==> src/rtl/keypad_scanner.sv <==
// keypad_scanner: 4x4 matrix keypad scan, debounce and ASCII key events.
// Optional held-key auto-repeat is compiled in when KEYPAD_REPEAT_EN is defined.
module keypad_scanner #(
  parameter int SCAN_DIV       = 50000,
  parameter int DEBOUNCE_SCANS = 4,
  parameter int REPEAT_DELAY   = 25,
  parameter int REPEAT_RATE    = 8
) (
  input  logic       clk,
  input  logic       rst_n,
  input  logic [3:0] row_in,
  output logic [3:0] col_out,
  output logic       btn_valid,
  output logic [7:0] btn_char,
  output logic       key_held
);
  localparam int DW = $clog2(SCAN_DIV);
  localparam logic [DW-1:0] LAST = DW'(SCAN_DIV - 1);
  localparam logic [3:0] DEB = 4'(DEBOUNCE_SCANS);
  // Key index k = row*4 + col, character k in byte k.
  localparam logic [127:0] KEY_MAP = {"=", 8'h08, "0", "C", "*", "9", "8", "7",
                                      "-", "6", "5", "4", "+", "3", "2", "1"};
  typedef enum logic [1:0] {S_IDLE, S_DEBOUNCE, S_PRESSED, S_RELEASE} state_t;
  state_t state;
  logic [3:0] row_s1, row_s2;
  logic [DW-1:0] dwell;
  logic [1:0] col;
  logic [15:0] snap;
  logic scan_done;
  logic [3:0] cand, cnt, idx;
  logic [4:0] n_set;
  logic is_key, is_none, hit, accept, rep_fire, fire;
  always_ff @(posedge clk or negedge rst_n)
    if (!rst_n) begin
      row_s1 <= 4'hF;
      row_s2 <= 4'hF;
      dwell <= '0;
      col <= '0;
      col_out <= 4'b1110;
      snap <= '0;
      scan_done <= 1'b0;
    end else begin
      row_s1 <= row_in;
      row_s2 <= row_s1;
      scan_done <= dwell == LAST && col == 2'd3;
      if (dwell == LAST) begin
        dwell <= '0;
        col <= col + 2'd1;
        col_out <= {col_out[2:0], col_out[3]};
        snap[{col, 2'b00} +: 4] <= ~row_s2;
      end else dwell <= dwell + 1'b1;
    end
  // Snapshot bit b = col*4 + row; key index swaps the two halves.
  always_comb begin
    n_set = '0;
    idx = '0;
    for (int b = 0; b < 16; b++)
      if (snap[b]) begin
        n_set = n_set + 5'd1;
        idx = {2'(b), 2'(b >> 2)};
      end
  end
  assign is_key = n_set == 5'd1;
  assign is_none = n_set == 5'd0;
  assign hit = is_key && idx == cand;
  assign accept = scan_done && is_key &&
                  (state == S_IDLE ? DEBOUNCE_SCANS == 1 :
                   state == S_DEBOUNCE && idx == cand && cnt + 4'd1 == DEB);
`ifdef KEYPAD_REPEAT_EN
  logic [7:0] rep;
  logic first;
  assign rep_fire = scan_done && state == S_PRESSED && hit &&
                    rep + 8'd1 == (first ? 8'(REPEAT_DELAY) : 8'(REPEAT_RATE));
  always_ff @(posedge clk or negedge rst_n)
    if (!rst_n) begin
      rep <= '0;
      first <= 1'b1;
    end else if (scan_done) begin
      rep <= state == S_PRESSED && hit && !rep_fire ? rep + 8'd1 : 8'd0;
      first <= state == S_PRESSED && hit ? first && !rep_fire : 1'b1;
    end
`else
  assign rep_fire = 1'b0;
`endif
  assign fire = accept || rep_fire;
  always_ff @(posedge clk or negedge rst_n)
    if (!rst_n) begin
      state <= S_IDLE;
      cand <= '0;
      cnt <= '0;
      btn_valid <= 1'b0;
      btn_char <= 8'h00;
      key_held <= 1'b0;
    end else begin
      btn_valid <= fire;
      if (fire) btn_char <= KEY_MAP[{idx, 3'b000} +: 8];
      if (accept) key_held <= 1'b1;
      if (scan_done)
        case (state)
          S_IDLE:
            if (is_key) begin
              cand <= idx;
              cnt <= 4'd1;
              state <= accept ? S_PRESSED : S_DEBOUNCE;
            end
          S_DEBOUNCE: begin
            cand <= idx;
            cnt <= hit ? cnt + 4'd1 : 4'd1;
            state <= !is_key ? S_IDLE : accept ? S_PRESSED : S_DEBOUNCE;
          end
          S_PRESSED:
            if (is_none) begin
              cnt <= 4'd1;
              state <= DEBOUNCE_SCANS == 1 ? S_IDLE : S_RELEASE;
              if (DEBOUNCE_SCANS == 1) key_held <= 1'b0;
            end
          S_RELEASE: begin
            cnt <= cnt + 4'd1;
            state <= !is_none ? S_PRESSED : cnt + 4'd1 == DEB ? S_IDLE : S_RELEASE;
            if (is_none && cnt + 4'd1 == DEB) key_held <= 1'b0;
          end
          default: state <= S_IDLE;
        endcase
    end
endmodule

==> config.mk <==
export PLATFORM = ihp-sg13g2
export DESIGN_NAME = keypad_scanner
export DESIGN_NICKNAME = d
export VERILOG_FILES = /design/src/rtl/keypad_scanner.sv
export SDC_FILE = /design/constraint.sdc
export NUM_CORES = 1
export LEC_CHECK = 0
export ABC_CLOCK_PERIOD_IN_PS = 2500
export BUFFER_PORTS_ARGS = -buffer_cell sg13g2_buf_4
export CAP_MARGIN = 5
export CELL_PAD_IN_SITES_DETAIL_PLACEMENT = 0
export CELL_PAD_IN_SITES_GLOBAL_PLACEMENT = 1
export CORE_UTILIZATION = 25
export CTS_CLUSTER_SIZE = 6
export DETAILED_ROUTE_END_ITERATION = 7
export GPL_TIMING_DRIVEN = 0
export PLACE_DENSITY_LB_ADDON = 0.25
export SETUP_SLACK_MARGIN = 0.3
export SLEW_MARGIN = 20
export SYNTH_ARGS = -nofsm -noshare
export SYNTH_HDL_FRONTEND = slang
export SYNTH_SLANG_ARGS = --single-unit
==> constraint.sdc <==
create_clock -name clk -period 2.5 [get_ports clk]
set_clock_uncertainty 0.2 [all_clocks]
set_input_delay 0.25 -clock clk [delete_from_list [all_inputs] [get_ports clk]]
set_output_delay 0.25 -clock clk [all_outputs]
set_load 0.01 [all_outputs]
Word-level counts from Yosys, hierarchy flattened
Cells that the tools add are included.
Widths: inputs -> output; s select.
{"block": "totals", "reg_bits": 67, "inputBits": 6, "output_inout_bits": 14, "word_cells": 109}
{"block": "op_classes", "add_sub_neg": 19, "eq_ne": 10, "n_shift": 3, "mux": 51, "n_bitwise": 1, "n_reduce_logical": 12}
{"op": "$shiftx 128x8->8 const A", "n": 1}
{"op": "$add 5x1->5 const B", "n": 15}
{"op": "$mux 5", "n": 15}
{"op": "$mux 4", "n": 18}
{"op": "$add 16x1->16 const B", "n": 1}
{"op": "$bwmux 16", "n": 1}
{"op": "$eq 16x16->1 const B", "n": 1}
{"op": "$mux 16", "n": 1}
{"op": "$pmux 4 s4", "n": 1}
{"op": "$shift 4x6->16 const A", "n": 1}
{"op": "$shiftx 4x6->16", "n": 1}
{"op": "$mux 2", "n": 6}
{"op": "$pmux 2 s4", "n": 1}
{"op": "$pmux 4 s2", "n": 1}
{"op": "$logic_and 1x1->1", "n": 7}
{"op": "$eq 2x2->1 const B", "n": 3}
{"op": "$mux 1", "n": 6}
{"op": "$neg 4->6", "n": 1}
{"op": "$reduce_and 3->1", "n": 2}
{"op": "$eq 5x1->1 const B", "n": 1}
{"op": "$logic_not 5->1", "n": 1}
{"op": "$add 4x1->4 const B", "n": 1}
{"op": "$eq 4x3->1 const B", "n": 1}
{"op": "$eq 4x4->1", "n": 1}
{"op": "other kinds (7)", "n": 8}

Logic depth before layout (Yosys ltp)
{"block": "logic_depth", "depth_word": 38, "mapped_depth": 11, "ltp_nobuf": 9}

Worst setup path after synthesis
No wires, ideal clock.
{"block": "synth_path", "kind": "reg2reg", "start": "register snap[3]", "end": "register btn_char[0]", "setup_time_ps": 118, "arrival_ps": 1743, "required_time_ps": 2182, "setup_slack_ps": 439, "path_stages_with_launch": 11, "path_buffers": 1, "period_less_slack_ps": 2061, "cell_sequence": "dfrbpq_1 xnor2_1 xnor2_1 mux2_1 o21ai_1 and4_1 and4_2 and2_1 nand4_1 buf_4 mux2_1"}
{"block": "synth_via", "elab_chain_cells": 28, "word_cells_on_any_way": 46, "cone_classes": "add/sub (12); eq/ne (2); shift (1); mux (27); reduce/logical (4)"}
{"element": "start: declaration", "line": "28", "rtl": "logic [15:0] snap;"}
{"element": "start signal: indexed assignment", "line": "50", "rtl": "snap[{col, 2'b00} +: 4] <= ~row_s2;"}
{"element": "$mux 5", "line": "58", "rtl": "if (snap[b]) begin"}
{"element": "$add 5x1->5", "line": "59", "rtl": "n_set = n_set + 5'd1;"}
{"element": "$mux 5", "line": "58"}
{"element": "$add 5x1->5", "line": "59"}
{"element": "$mux 5", "line": "58"}
{"element": "$add 5x1->5", "line": "59"}
{"element": "$mux 5", "line": "58"}
{"element": "$add 5x1->5", "line": "59"}
{"element": "(+11 left out)"}
{"element": "$add 5x1->5", "line": "59"}
{"element": "$mux 5", "line": "58"}
{"element": "$add 5x1->5", "line": "59"}
{"element": "$mux 5", "line": "58"}
{"element": "$add 5x1->5", "line": "59"}
{"element": "$mux 5", "line": "58"}
{"element": "$eq 5x1->1", "line": "63", "rtl": "assign is_key = n_set == 5'd1;"}
{"element": "$logic_and 1x1->1 (2 in series)", "line": "66", "rtl": "assign accept = scan_done && is_key &&"}
{"element": "end signal: assignment", "line": "96", "rtl": "if (fire) btn_char <= KEY_MAP[{idx, 3'b000} +: 8];"}
{"element": "end: declaration", "line": "14", "rtl": "output logic [7:0] btn_char,"}
Parallel ways exist; a longest one is shown, timed or not.
A chain may end at the register's enable or synchronous reset.

Final worst setup path
{"block": "layout_path", "start": "register snap[7]", "end": "register btn_valid"}
{"block": "layout_via", "elab_chain_cells": 20, "word_cells_on_any_way": 33, "cone_classes": "add/sub (8); eq/ne (2); mux (19); reduce/logical (4)"}
{"element": "$mux 5", "line": "58"}
{"element": "$add 5x1->5", "line": "59"}
{"element": "$mux 5", "line": "58"}
{"element": "$add 5x1->5", "line": "59"}
{"element": "$mux 5", "line": "58"}
{"element": "$add 5x1->5", "line": "59"}
{"element": "$mux 5", "line": "58"}
{"element": "$add 5x1->5", "line": "59"}
{"element": "(+5 left out)"}
{"element": "$add 5x1->5", "line": "59"}
{"element": "$mux 5", "line": "58"}
{"element": "$add 5x1->5", "line": "59"}
{"element": "$mux 5", "line": "58"}
{"element": "$eq 5x1->1", "line": "63"}
{"element": "$logic_and 1x1->1", "line": "66"}
{"element": "$logic_and 1x1->1 (*)", "line": "66"}
{"element": "via accept", "line": "32", "rtl": "logic is_key, is_none, hit, accept, rep_fire, fire;"}
{"element": "end signal: assignment", "line": "95", "rtl": "btn_valid <= fire;"}
{"element": "end: declaration", "line": "13", "rtl": "output logic btn_valid,"}
The timed path passes the listed nets; every way through them passes the cells marked *.

==> results.md <==
- Hold WS: 78.4 ps
- CP endpoint kind: register
- I/O Pins: 20
- Compound-Gate Fraction of Synth Area: 9.76%
- Post-synth cell types: 37
- Layout cell share with drive strength beyond 1: 15.3%
- Seq/Total Area, Yosys: 49.4%
- Wire length per cell: 24.3 um
- Slew Limit Fails: 0
- Syn Area/Cell: 17.6 um^2
- Minimum clock period: 2280 ps
- Vias in the first global route: 3041
- Setup-failing EPs final: 0
- RSZ-0062 raised after global routing: true
- Status: finished with violations
- Via count: 3005
- CTS sink cnt: 66
- Post-synthesis cell area: 6540 um^2
- Initial antenna violation count: 0
- Failing checks: max-fanout violations
- Max-fanout violation count: 1
- Post-synth net total: 378
- XOR/XNOR Fraction of Synth Area: 8.87%
- Fin crit share: 91.4%
- Relative slew slack: 84.8%
- Max incr delay on CP: 240 ps
- Crit path DAT: 2250 ps
- Fin Setup TNS: 0 ps
- Inserted Clock Buffers: 17
- DRC viols: 0
- Worst Path Max Fanout: 6
- Row count: 42
- Top cells by area, synth: dfrbpq_1 49%, mux2_1 8.3%, xnor2_1 5.8%
- Internal reg-to-reg setup slack: 220 ps
- Well Taps: 0
- Antenna Nets Post-Route: 0
- Synth area leader: dfrbpq_1
- Diodes inserted: 0
- CTS tree: done
- Post-synthesis register bit count: 66
- Largest net degree at the start of global routing: 17
- CTS clock-pin slew for the worst setup and hold paths: 30 ps
- Syn Inst Count: 372
- PwrDens: 333 nW/um^2
- Yosys warnings: 1
- Vias/cell: 5.97
- Mux contribution to synthesized area: 8.62%
- Clock H-tree levels: 4
- Critical path startpoint category: register
- Area growth, synth to finish: 29.9%
- Initial DRC Count: 150
- Peak supply drop: 2640 uV
- Die area: 38700 um^2
- Highest-delay cell along the critical path: a221oi_1
- DRT Pass-1 Iters: 5
- Achievable Freq: 438 MHz
- Kind of critical path: reg -> reg
- Total power: 2830 uW
- Top cell by count, worst path: buf_1
- Gr ovfl total: 0
- Crit path cell chain: xnor2_1, buf_2, buf_8, a21o_1, a221oi_1, buf_1, buf_1, buf_1, buf_2, buf_1, buf_1, buf_1, buf_1, nand4_1, nor4_2, and3_1
- Clock root buffer: buf_8
- Number of port buffers: 18
- Fin util: 33.2%
- Layout Nets: 497
- Sequential Area: 3240 um^2
- Starting Density: 25.6%
- Hold Fails Final Rpt: 0
- Global-route wire length before repair: 19100 um
- Final Wtd Congestion: 0.467
- Critical Path RT: 2470 ps
- Final wirelength: 12200 um
- Max Cap Violations: 0
- HP Class: reg -> reg
- Post-synthesis simple-gate area fraction: 18.5%
- Worst-Skew Late Latency: 290 ps
- Largest family of logic cells by synthesized area: simple AND/OR/NAND/NOR gates
- Post-synth top area share: 49.4%
- Clock Tree Buf Depth: 2
- Total track usage: 4.33%
- Footprint of the multi-input gates: 3040 um^2
- Leakage: 1.12 uW
- Die W: 197 um
- CORE AREA: 25600 um^2
- Die height: 197 um
- HPWL after detailed placement: 8600 um
- Worst-Margin Slew: 381 ps
- Fill cells: 1676
cells in the mapped netlist:
cell / n
nor4_2: 1
and4_2: 1
xnor2_1: 26
a21oi_1: 17
buf_4: 1
xor2_1: 14
o21ai_1: 25
and3_2: 1
buf_8: 2
and3_1: 5
nand4_1: 7
nor2_1: 24
dfrbpq_1: 66
nand3_1: 13
nand2b_1: 7
mux2_2: 1
or2_1: 8
or2_2: 2
a21o_1: 6
nand2_2: 1
a21o_2: 2
nand3b_1: 2
a221oi_1: 6
nor3_1: 7
buf_2: 1
a22oi_1: 6
buf_1: 13
mux2_1: 30
or4_1: 3
tielo: 1
or3_1: 1
nor4_1: 10
nor2b_1: 1
and4_1: 5
inv_1: 26
nand2_1: 25
and2_1: 5
state kept, by name, indices dropped and copies added, names as in the netlist:
signal	cells
row_s1	4
col_out	4
state	2
row_s2	4
col	2
cand	4
cnt	4
key_held	1
scan_done	1
btn_char	7
btn_valid	1
snap	16
dwell	16
metal layers:
layer | global-route usage, % | wire, um | up-vias
Metal5 | 0 | 0 | -
Metal4 | 0 | 459 | 0
Metal3 | 7.52 | 5620 | 72
Metal2 | 10.0 | 6140 | 1334
Metal1 | - | - | 1599
worst max-delay path, delay by kind of cell, from the launching register on:
kind	cells	cell delay (ps)
AOI/OAI and AO/OA	2	350
and+or+nand+nor	3	510
xor gates and xnor gates	1	110
DFF	1	210
buffers and inverters	10	790
logic make-up (layout without fill, tap and decap cells):
kind of cell	count (synthesis)	count (layout)
AO/OA/AOI/OAI	62	62
XOR/XNOR	40	40
buffers and inverters	43	174
flip-flops	66	66
multiplexers	31	31
other	1	1
AND/OR/NAND/NOR	129	129
final cells by class:
class                   count  share of cell area [%]
plain buffers              17                    1.96
repair buffers            100                    12.7
flip-flops and latches     66                    38.1
inverters                  26                    1.66
clock buffers              17                    8.81
clock inverters            14                   0.896
tie cells                   1                  0.0853
multi-input cells         262                    35.8
report_power, final:
part           switching, uW  internal (uW)
clock                    398            972
sequential              2.70           1420
combinational           17.3           13.4
total                    418           2410
final timing paths:
check                          from   endpoint  cells past startpoint
hold / removal             dwell[3]   dwell[3]                      1
min in group asynchronous     rst_n   key_held                      2
hold reg to reg            dwell[3]   dwell[3]                      1
setup reg to reg            snap[7]  btn_valid                     16
setup / recovery            snap[7]  btn_valid                     16
max in group asynchronous     rst_n    snap[1]                      6
placed cells by master, fill, tap and decap left out, types with 5 or more instances in the layout:
cell / count
or2_1: 8
buf_2: 11
nand3_1: 13
and3_1: 5
inv_1: 40
buf_1: 68
a22oi_1: 6
dfrbpq_1: 62
nand2b_1: 7
a21o_1: 6
nor3_1: 7
a21oi_1: 15
and4_1: 5
nand2_1: 24
nor2_1: 24
and2_1: 5
mux2_1: 30
a221oi_1: 6
o21ai_1: 25
buf_4: 23
xnor2_1: 26
buf_16: 17
nand4_1: 7
buf_8: 7
nor4_1: 7
dlygate4sd3_1: 8
xor2_1: 14
stage by stage:
step / instances / cell area (um^2) / setup slack, ps
finish: 503 / 8500 / 216
global route: 503 / 8500 / 70.9
CTS: 470 / 8090 / 299
detailed placement: 412 / 6970 / 5.32
global placement: 390 / 6810 / 180
floorplan: 372 / 6540 / 439
what timing repair did:
action	in CTS	in global routing
hold buffers	8	0
gates cloned	0	0
pin swaps	11	25
endpoints found under the setup margin	16	18
gates resized for setup	8	29
hold endpoints to repair	8	0
setup buffers	19	33
(Power assumes the default switching activity.)
